--- src/rtl/bootloader_status_ctrl.sv ---
// Bootloader supervisor: us/ms tick generation, host-presence FSM, auto-boot decision and LED pattern.
// Optional macro BOOTLOADER_HOST_STICKY_EN: once a host is seen, only boot_req or reset leave HOST_ACTIVE.
module bootloader_status_ctrl #(
  parameter int CLK_HZ       = 48000000,
  parameter int PWM_BITS     = 8,
  parameter int STEP_US      = 1000,
  parameter int TIMEOUT_MS   = 1000,
  parameter int HOST_LOSS_MS = 50,
  parameter int BLINK_MS     = 500
) (
  input  logic       clk,
  input  logic       reset,
  input  logic       sof_valid,
  input  logic       boot_req,
  output logic       boot,
  output logic       led,
  output logic [1:0] state,
  output logic       host_present
);

  localparam int US_DIV  = CLK_HZ / 1000000;
  localparam int PRE_W   = (US_DIV > 1) ? $clog2(US_DIV) : 1;
  localparam int MAX_T   = (TIMEOUT_MS > HOST_LOSS_MS) ? TIMEOUT_MS : HOST_LOSS_MS;
  localparam int TMR_W   = $clog2(MAX_T + 2);
  localparam int STEP_W  = (STEP_US > 0) ? $clog2(STEP_US + 1) : 1;
  localparam int BLINK_W = (BLINK_MS > 0) ? $clog2(BLINK_MS + 1) : 1;
  localparam logic [PWM_BITS-1:0] LVL_MAX = '1;

  typedef enum logic [1:0] {
    WAIT_HOST   = 2'd0,
    HOST_ACTIVE = 2'd1,
    BOOT        = 2'd2
  } state_t;

  state_t                cur_state, next_state;
  logic [PRE_W-1:0]      pre_cnt;
  logic [9:0]            ms_cnt;
  logic                  us_tick, ms_tick;
  logic [TMR_W-1:0]      tmr;
  logic                  host_loss;
  logic [BLINK_W-1:0]    blink_cnt;
  logic                  blink_phase;
  logic [STEP_W-1:0]     step_cnt;
  logic [PWM_BITS-1:0]   bright;
  logic                  dir_down;
  logic [PWM_BITS-1:0]   pwm_cnt;
  logic [PWM_BITS-1:0]   level;

  assign us_tick      = (pre_cnt == PRE_W'(US_DIV - 1));
  assign ms_tick      = us_tick && (ms_cnt == 10'd999);
  assign state        = cur_state;
  assign host_present = (cur_state == HOST_ACTIVE);

  always_ff @(posedge clk) begin
    if (reset) begin
      pre_cnt <= '0;
      ms_cnt  <= '0;
    end else begin
      pre_cnt <= us_tick ? '0 : pre_cnt + 1'b1;
      if (us_tick)
        ms_cnt <= (ms_cnt == 10'd999) ? 10'd0 : ms_cnt + 10'd1;
    end
  end

  // Silence timer: a SOF or any state change restarts the count; saturates instead of wrapping.
  always_ff @(posedge clk) begin
    if (reset)
      tmr <= '0;
    else if (sof_valid || (next_state != cur_state))
      tmr <= '0;
    else if (ms_tick && (tmr != '1))
      tmr <= tmr + 1'b1;
  end

`ifdef BOOTLOADER_HOST_STICKY_EN
  assign host_loss = 1'b0;
`else
  assign host_loss = !sof_valid && (tmr == TMR_W'(HOST_LOSS_MS));
`endif

  always_comb begin
    next_state = cur_state;
    case (cur_state)
      WAIT_HOST: begin
        if (boot_req)
          next_state = BOOT;
        else if (sof_valid)
          next_state = HOST_ACTIVE;
        else if (tmr == TMR_W'(TIMEOUT_MS))
          next_state = BOOT;
      end
      HOST_ACTIVE: begin
        if (boot_req || host_loss)
          next_state = BOOT;
      end
      BOOT:    next_state = BOOT;
      default: next_state = WAIT_HOST;
    endcase
  end

  always_ff @(posedge clk) begin
    if (reset) begin
      cur_state <= WAIT_HOST;
      boot      <= 1'b0;
    end else begin
      cur_state <= next_state;
      boot      <= (cur_state == BOOT);
    end
  end

  always_ff @(posedge clk) begin
    if (reset) begin
      blink_cnt   <= '0;
      blink_phase <= 1'b0;
    end else if (ms_tick) begin
      if (blink_cnt == BLINK_W'(BLINK_MS - 1)) begin
        blink_cnt   <= '0;
        blink_phase <= ~blink_phase;
      end else begin
        blink_cnt <= blink_cnt + 1'b1;
      end
    end
  end

  // Breathing ramp: at either bound the interval is spent turning around rather than stepping.
  always_ff @(posedge clk) begin
    if (reset) begin
      step_cnt <= '0;
      bright   <= '0;
      dir_down <= 1'b0;
    end else if ((next_state == HOST_ACTIVE) && (cur_state != HOST_ACTIVE)) begin
      step_cnt <= '0;
      bright   <= '0;
      dir_down <= 1'b0;
    end else if ((cur_state == HOST_ACTIVE) && us_tick) begin
      if (step_cnt == STEP_W'(STEP_US - 1)) begin
        step_cnt <= '0;
        if (!dir_down) begin
          if (bright == LVL_MAX)
            dir_down <= 1'b1;
          else
            bright <= bright + 1'b1;
        end else begin
          if (bright == '0)
            dir_down <= 1'b0;
          else
            bright <= bright - 1'b1;
        end
      end else begin
        step_cnt <= step_cnt + 1'b1;
      end
    end
  end

  always_comb begin
    level = '0;
    case (cur_state)
      WAIT_HOST:   level = blink_phase ? LVL_MAX : '0;
      HOST_ACTIVE: level = bright;
      default:     level = '0;
    endcase
  end

  always_ff @(posedge clk) begin
    if (reset) begin
      pwm_cnt <= '0;
      led     <= 1'b0;
    end else begin
      pwm_cnt <= pwm_cnt + 1'b1;
      led     <= (level > pwm_cnt);
    end
  end

endmodule

--- config.mk ---
export PLATFORM = asap7
export DESIGN_NAME = bootloader_status_ctrl
export DESIGN_NICKNAME = d
export VERILOG_FILES = /design/src/rtl/bootloader_status_ctrl.sv
export SDC_FILE = /design/constraint.sdc
export NUM_CORES = 1
export LEC_CHECK = 0
export BUFFER_PORTS_ARGS = -buffer_cell BUFx4_ASAP7_75t_R
export CAP_MARGIN = 20
export CORE_MARGIN = 0.5
export CORE_UTILIZATION = 40
export CORNER = WC
export CTS_CLUSTER_DIAMETER = 8
export DETAILED_ROUTE_END_ITERATION = 8
export SLEW_MARGIN = 20
export SYNTH_ARGS = -nofsm -noshare
export SYNTH_HDL_FRONTEND = slang
export SYNTH_SLANG_ARGS = --single-unit
--- constraint.sdc ---
# times in ps, capacitances in fF
create_clock -name clk -period 530 [get_ports clk]
set_input_delay 26.5 -clock clk [delete_from_list [all_inputs] [get_ports clk]]
set_output_delay 26.5 -clock clk [all_outputs]
set_load 10 [all_outputs]
==> flow_summary.json, run 1 <==
{
  "min-delay-start": "reset",
  "grt_busiest_layer": "M2",
  "yosys_register_bits": 67,
  "regArea_um2": 19.54,
  "period_share_pct": 94.71,
  "path_clk_slew_ps": 34,
  "postCtsSetupBuffers": 0,
  "clock_path_buffers": 2,
  "critPathRequiredTime_ps": 600,
  "core_um2": 128.6,
  "switchingPower_uw": 53.76,
  "routabilityCongestion": 0.5207,
  "synth_area_um2": 52.21,
  "hold_buffers": 2,
  "worstHoldPathType": "in2reg",
  "post-route-drc-count": 0,
  "track_usage_pct": 7.262,
  "insertion_delay_ps": 90,
  "dieArea_um2": 154.4,
  "slew_violations": 0,
  "drt_first_iter_violations": 59,
  "r2r-end": "tmr[8]",
  "netlist.top_cell.by_area": "DFFHQNx1",
  "viasPerCell": 6.901,
  "pin_count": 9,
  "dr.pass1.iters": 4,
  "syn2layout_area_growth_pct": 11.09,
  "leakage_uw": 0.7659,
  "hpwl_um": 618.2,
  "final_common_cell": "DFFHQNx1",
  "p_sw_share_pct": 22.85,
  "cts_tree": "built",
  "r2r_cells": 6,
  "fin_cells": 516,
  "clock-sinks": 67,
  "drive_above_1_share_pct": 34.49,
  "detail_route.wl_per_cell_um": 1.641,
  "rsz0062_at_grt": "no",
  "grt_pass1_vias": 3205,
  "synth.top_cell.area_share_pct": 37.42,
  "max_freq_mhz": 1992,
  "finClkSkew_ps": 6.313,
  "dpl-instance-area_um2": 55.84,
  "worstHoldEndpoint": "pre_cnt[5]",
  "final_area_um2": 58.00,
  "cts_buffers": 9,
  "hold_path_depth": 4,
  "dp.cells": 498,
  "intPower_uw": 180.7,
  "outcome": "complete, no violations",
  "max_slew_margin_pct": 56.72,
  "pwr-share-seq_pct": 51.4,
  "ys_seq_area_share_pct": 37.42,
  "fillers": 646,
  "final_nets": 433,
  "r2r_setup_slack_ps": 28,
  "die_x_um": 12.42,
  "diodes": 0,
  "fin_hold_ws_ps": 11.35,
  "crit_path_start_kind": "flip-flop",
  "num_vias": 3561,
  "synth_fp_nets": 406,
  "postCtsResizedCells": 0,
  "multi_input_area_um2": 29.54,
  "fp-row-count": 42,
  "synth.distinct_cells": 38,
  "io_buffers": 8,
  "grt_use_m4_pct": 1.765,
  "max_cap_violations": 0,
  "async_flop_share_pct": 0,
  "drt_wl_total_um": 847,
  "clockPowerShare_pct": 40.2,
  "path_max_fanout": 9,
  "crit_type": "reg2reg",
  "synth_cells": 400,
  "use_m2_pct": 17.91,
  "cts_root_buf": "BUFx4",
  "gr-total-overflow": 0,
  "power.density_mw_per_mm2": 4056,
  "start_util_pct": 40.60,
  "vdd_drop_max_v": 0.001364,
  "synth_area_leaders": "DFFHQNx1 37%, AND3x1 6.9%, AND2x2 4.9%",
  "syn_area_per_cell_um2": 0.1305,
  "r2r-start": "pre_cnt[1]",
  "synth_ff_type": "DFFHQNx1",
  "arrival_ps": 572,
  "final_hold_viol_count": 0,
  "setup_viol": 0,
  "mostFrequentLayoutCells": "67 x DFFHQNx1, 41 x AND3x1, 35 x INVx1, 29 x AND2x2",
  "grtUsagem3_pct": 13.30,
  "period_minus_slack_ps": 502.0,
  "htree_num_levels": 3,
  "worst_slew_pin_slew_ps": 138.5,
  "yosysWarnings": 1,
  "pwr-share-comb_pct": 8.4,
  "end_kind": "flip-flop",
  "grt_max_degree": 16,
  "drtAntennaViolNets": 0,
  "grt_pass1_wl_mm": 1.435,
  "die_h_um": 12.42
}
[power by group through the flow]
| stage | clock network (µW) | registers, µW | logic, µW |
|---|---|---|---|
| floorplan | 0 | 125 | 15.8 |
| global placement | 0 | 126 | 19.4 |
| detailed placement | 0 | 126 | 19.6 |
| CTS | 96.1 | 121 | 19.8 |
| global route | 100 | 121 | 20.5 |
| finish | 94.6 | 121 | 19.7 |
[per-layer routing]
layer | wire [µm] | share of wire, %
M7 | 0 | 0
M6 | 0 | 0
M5 | 20 | 2.4
M4 | 48 | 5.7
M3 | 395 | 47
M2 | 383 | 45
[registers in the layout, summed over array words and instances, names as in the netlist]
register	cells
led	1
step_cnt	10
blink_phase	1
tmr	10
pwm_cnt	8
bright	8
pre_cnt	6
boot	1
ms_cnt	10
state	2
blink_cnt	9
dir_down	1
[stage by stage]
step | setup WS (ps) | setup TNS, ps | power (µW) | utilization, %
detailed placement | 28.87 | 0 | 145.2 | 43.42
global route | 9.949 | 0 | 241.7 | 45.10
floorplan | -3.289 | -3.289 | 141.1 | -
finish | 28.05 | 0 | 235.2 | 45.10
global placement | 34.56 | 0 | 145.0 | 43.42
CTS | 24.16 | 0 | 236.9 | 45.10
[critical path, cell delays in order (launching register included)]
cell	delay [ps]
DFFHQNx1	86
OR4x1	65
OR4x1	93
OR5x1	97
OR3x1	58
XOR2x2	53
AND2x2	28
[worst max path at each step]
stage	startpoint	end	slack, ps	cells after the start
6_report	pre_cnt[1]	tmr[8]	28	6
5_1_grt	pre_cnt[1]	tmr[8]	10	6
4_1_cts	pre_cnt[1]	tmr[8]	24	6
3_5_place_dp	pre_cnt[3]	tmr[8]	29	6
3_3_place_gp	pre_cnt[1]	tmr[8]	35	6
2_1_floorplan	pre_cnt[0]	step_cnt[8]	-3	8
[area by class of cell]
type                       count  area share, %
multi-input combinational    277          50.93
sequential                    67          33.69
timing repair buffer          36          4.952
tap                           84          4.223
clock buffer                  14          3.218
inverter                      36          2.740
clock inverter                 2         0.2514
[synth_stat cells (all sizes together), types with 2 or more instances]
| library cell | number |
|---|---|
| AND2 | 30 |
| AND3 | 41 |
| AND4 | 9 |
| AND5 | 3 |
| AO21 | 7 |
| AO221 | 2 |
| AOI21 | 4 |
| AOI211 | 2 |
| BUF | 20 |
| DFFHQN | 67 |
| FA | 2 |
| INV | 36 |
| NAND2 | 28 |
| NAND3 | 2 |
| NOR2 | 9 |
| NOR3 | 2 |
| OA21 | 10 |
| OA211 | 14 |
| OAI21 | 16 |
| OR2 | 11 |
| OR3 | 28 |
| OR4 | 12 |
| OR5 | 11 |
| XNOR2 | 12 |
| XOR2 | 14 |
[logic make-up after synthesis]
family / count (synthesis) / synth area share [%]
buffers and inverters: 56 / 6.004
AOI/OAI and AO/OA: 62 / 14.33
adders and majority gates: 3 / 1.033
xor gates and xnor gates: 26 / 8.015
DFF: 67 / 37.42
and+or+nand+nor: 186 / 33.20
(Power assumes the default switching activity.)
==> run 2: changes to the inputs <==
- clock period: 530 -> 610 ps (I/O delays scaled with it)
==> run 2 against run 1 <==
  * Power down 6.0%
  * Die area unchanged
  * Worst hold slack better by 0.81 ps
  * Clock power up 5.5%
  * Count of clock-buffer cells in the layout up 2
  * Sequential share of layout area up 0.36 points
  * Largest cell class unchanged
  * Highest routed layer unchanged
  * Final cell count down 2.9%
==> flow_summary.json, run 2 (synthesized netlist as in run 1, its figures left out) <==
{
  "fin_setup_tns_ps": 0,
  "cts_buffers": 9,
  "period_share_pct": 88.28,
  "cts_tree": "built",
  "rsz0062_at_grt": "no",
  "leakage_uw": 0.7544,
  "fin_util_pct": 44.63,
  "die_h_um": 12.42,
  "insertion_delay_ps": 92,
  "drt_first_iter_violations": 65,
  "final_hold_viol_count": 0,
  "r2r_setup_slack_ps": 71,
  "slew_violations": 0,
  "htree_num_levels": 3,
  "worst_slew_pin_slew_ps": 165.5,
  "drive_above_1_share_pct": 32.13,
  "gr-total-overflow": 0,
  "drtAntennaViolNets": 0,
  "final_common_cell": "DFFHQNx1",
  "post-route-drc-count": 0,
  "num_vias": 3363,
  "power.density_mw_per_mm2": 3854,
  "max_cap_violations": 0,
  "vdd_drop_max_v": 0.001335,
  "grt_max_degree": 17,
  "final_nets": 418,
  "track_usage_pct": 7.045,
  "top_regs": "ms_cnt x10, step_cnt x10, tmr x10",
  "arrival_ps": 615,
  "post-place-ws_ps": 67.53,
  "fin_hold_ws_ps": 12.16,
  "max_slew_margin_pct": 48.29,
  "grt_pass1_vias": 3072,
  "max_freq_mhz": 1857,
  "routabilityCongestion": 0.5093,
  "diodes": 0,
  "io_buffers": 8,
  "core_um2": 128.6,
  "start_util_pct": 40.60,
  "drt_wl_total_um": 818,
  "outcome": "complete, no violations",
  "path_clk_slew_ps": 33,
  "setup_ws_ps": 71.49,
  "finClkSkew_ps": 6.239,
  "path_max_fanout": 11,
  "syn2layout_area_growth_pct": 9.913,
  "die_x_um": 12.42,
  "fp-row-count": 42,
  "clock_path_buffers": 2,
  "clock-sinks": 67,
  "setup_viol": 0,
  "power_uw": 221.2,
  "end_kind": "flip-flop",
  "crit_type": "reg2reg",
  "dieArea_um2": 154.4,
  "crit_path_start_kind": "flip-flop",
  "detail_route.wl_per_cell_um": 1.633,
  "hpwl_um": 588.9,
  "mostFrequentLayoutCells": "67 x DFFHQNx1, 41 x AND3x1, 35 x INVx1, 29 x AND2x2",
  "pin_count": 9,
  "cts_root_buf": "BUFx4",
  "viasPerCell": 6.713,
  "grt_pass1_wl_mm": 1.371,
  "worstHoldPathType": "in2reg",
  "dr.pass1.iters": 4,
  "postCtsSetupBuffers": 0,
  "critPathRequiredTime_ps": 687,
  "period_minus_slack_ps": 538.5
}
run 2: cell count changes in the layout (fill, tap and decap cells not counted):
cell and change:
BUFx10 +1, BUFx3 -1, BUFx2 -14, BUFx24 +1, INVx3 -2
run 2: power breakdown:
group | internal [µW] | switching (µW) | total, µW
sequential | 104 | 1.55 | 105
combinational | 7.03 | 8.47 | 16.0
clock | 62.9 | 36.8 | 99.8
total | 174 | 46.8 | 221
run 2: cell type report:
class | instances | area [µm²]
Timing Repair Buffer | 21 | 1.764
Multi-Input combinational cell | 277 | 29.54
Sequential cell | 67 | 19.54
Tap cell | 84 | 2.449
Inverter | 36 | 1.589
Clock buffer | 16 | 2.508
Fill cell | 640 | 71.21
run 2: timing repair:
| item | in CTS | in global routing |
|---|---|---|
| hold endpoints to repair | 2 | 0 |
| hold buffers | 2 | 0 |
| resized for setup | 0 | 0 |
run 2: critical path, stage by stage (launching register included):
cell	delay, ps
DFFHQNx1	105
OR4x1	66
OR4x1	100
OR5x1	103
OR3x1	64
XOR2x2	56
AND2x2	28
run 2: metrics by stage:
stage | std cells | area [µm²]
floorplan | 400 | 52.21
global placement | 483 | 54.73
CTS | 501 | 57.39
detailed placement | 483 | 54.73
global route | 501 | 57.39
finish | 501 | 57.39
run 2: layer usage:
layer  part of all wire, %  routed length (µm)  global-route usage (%)  vias to the layer above
M1                       -                   -                       -                     1418
M2                      46                 379                   17.22                     1820
M3                      46                 377                   12.64                      102
M4                     4.6                  38                   1.923                       23
M5                     2.8                  23                   2.953                        0
M6                       0                   0                       0                        0
M7                       0                   0                       0                        -
run 2: path summary, 6_finish.rpt:
kind,start,end,cells past startpoint
worst min-delay path,reset,pre_cnt[5],4
worst min register to register,blink_cnt[8],blink_cnt[8],1
worst max-delay path,pre_cnt[0],blink_cnt[6],6
worst max register to register,pre_cnt[0],blink_cnt[6],6
==> run 3: changes to the inputs <==
- CTS_CLUSTER_SIZE: default -> 12
- REMOVE_ABC_BUFFERS: default -> 1
==> run 3 against run 2 <==
  * Non-clock buffer count is 1 higher
  * Maximum frequency is 1.2% lower
  * Sequential power about the same
  * Count of clock-buffer cells in the layout down 3
  * Via count grew 1.6%
  * Worst hold slack better by 2.9 ps
  * Setup slack got worse by 6.4 ps
  * Final cell count grew 0.20%
  * Sequential share of layout area up 0.50 points
  * Utilization down 0.65 points
  * Final area fell by 1.4%
  * Power is 14% lower
==> flow_summary.json, run 3 (synthesized netlist as in run 1, its figures left out) <==
{
  "crit_path_frequent_cell": "OR4x1",
  "clockPowerShare_pct": 35.7,
  "grt_max_degree": 17,
  "final_hold_viol_count": 0,
  "path_max_fanout": 11,
  "die_x_um": 12.42,
  "io_buffers": 8,
  "slowest_delay_ps": 106,
  "fin_util_pct": 43.98,
  "end_kind": "flip-flop",
  "power.density_mw_per_mm2": 3344,
  "power_uw": 189.1,
  "outcome": "complete, no violations",
  "fillers": 632,
  "rsz0062_at_grt": "no",
  "core_um2": 128.6,
  "dieArea_um2": 154.4,
  "insertion_delay_ps": 92,
  "cts_buffers": 9,
  "pwr-share-seq_pct": 55.6,
  "start_util_pct": 40.60,
  "arrival_ps": 618,
  "syn2layout_area_growth_pct": 8.322,
  "period_minus_slack_ps": 544.9,
  "critPathRequiredTime_ps": 683,
  "wl_m4_um": 47,
  "m2Wirelength_um": 388,
  "crit_chain": "OR4x1 -> OR4x1 -> OR5x1 -> OR3x1 -> XOR2x2 -> AND2x2",
  "grt_pass1_vias": 3078,
  "multi_input_area_um2": 29.54,
  "gr-total-overflow": 0,
  "intPower_uw": 141.5,
  "mostFrequentLayoutCells": "67 x DFFHQNx1, 41 x AND3x1, 35 x INVx1, 29 x AND2x2",
  "max_slew_margin_pct": 52.97,
  "p_sw_share_pct": 24.82,
  "hpwl_um": 591.8,
  "drtAntennaViolNets": 0,
  "post-route-drc-count": 0,
  "switchingPower_uw": 46.93,
  "num_vias": 3417,
  "die_h_um": 12.42,
  "slew_violations": 0,
  "slowest_stage": "DFFHQNx1",
  "post-place-ws_ps": 63.99,
  "drive_above_1_share_pct": 32.30,
  "crit_path_start_kind": "flip-flop",
  "setup_ws_ps": 65.06,
  "clock_path_buffers": 2,
  "drt_first_iter_violations": 71,
  "setup_viol": 0,
  "final_common_cell": "DFFHQNx1",
  "track_usage_pct": 7.183,
  "worst_slew_pin_slew_ps": 150.5,
  "cp_num_buf_inv": 0,
  "period_share_pct": 89.33,
  "wl_m3_um": 375,
  "pin_count": 9,
  "vdd_drop_max_v": 0.001248,
  "max_freq_mhz": 1835,
  "finClkSkew_ps": 6.489,
  "fin_cells": 502,
  "htree_num_levels": 3,
  "crit_type": "reg2reg",
  "cts_root_buf": "BUFx4",
  "detail_route.wl_per_cell_um": 1.657,
  "worstHoldPathType": "in2reg",
  "postCtsSetupBuffers": 0,
  "dr.pass1.iters": 4,
  "pwr-share-comb_pct": 8.7,
  "path_clk_slew_ps": 33,
  "fin_setup_tns_ps": 0,
  "dp.cells": 484,
  "max_cap_violations": 0,
  "regArea_um2": 19.54,
  "viasPerCell": 6.807,
  "cts_tree": "built",
  "top_regs": "ms_cnt x10, step_cnt x10, tmr x10",
  "drt_wl_total_um": 832,
  "cp_top_family": "simple AND/OR/NAND/NOR gates",
  "routabilityCongestion": 0.5398,
  "leakage_uw": 0.7348,
  "grt_pass1_wl_mm": 1.399,
  "final_nets": 419,
  "clock-sinks": 67,
  "diodes": 0,
  "top_layer": "M5",
  "fp-row-count": 42
}
==> run 3: through the flow <==
step	instance area (µm²)	hold slack, ps
2_1_floorplan	50.67	21.82
3_3_place_gp	54.82	63.00
3_5_place_dp	54.82	63.76
4_1_cts	56.56	12.30
5_1_grt	56.56	9.678
6_report	56.56	15.03
==> run 3: worst paths after layout <==
kind / slack (ps) / cells past startpoint / endpoint / start
max: 65 / 6 / blink_cnt[6] / pre_cnt[0]
min: 15 / 4 / pre_cnt[5] / reset
max reg2reg: 65 / 6 / blink_cnt[6] / pre_cnt[0]
min reg2reg: 86 / 1 / blink_cnt[8] / blink_cnt[8]
==> run 3: worst min-delay path: cells and delay by family <==
kind	cells	cell delay (ps)
buffers and inverters	3	85
AO/OA/AOI/OAI	1	14
==> run 3: final cells by class <==
type | count | area share [%]
Multi-Input combinational cell | 277 | 52.23
Sequential cell | 67 | 34.54
Timing Repair Buffer | 22 | 3.274
Tap cell | 84 | 4.331
Clock inverter | 3 | 0.4383
Clock buffer | 13 | 2.372
Inverter | 36 | 2.810
==> run 3: per-layer routing <==
| layer | vias up | GRT usage [%] |
|---|---|---|
| M7 | - | 0 |
| M6 | 0 | 0 |
| M5 | 0 | 2.925 |
| M4 | 14 | 1.738 |
| M1 | 1421 | - |
| M2 | 1860 | 17.79 |
| M3 | 122 | 12.93 |
==> run 3: repair_timing <==
action	CTS	global route
hold endpoints to repair	2	0
gates resized for setup	0	0
hold buffers	2	0
==> run 3: power by group through the flow <==
stage | clock, µW | combinational [µW] | sequential, µW
finish | 67.5 | 16.5 | 105
global route | 72.2 | 17.3 | 105
floorplan | 0 | 12.4 | 110
global placement | 0 | 16.3 | 109
detailed placement | 0 | 16.4 | 109
CTS | 69.2 | 16.6 | 105
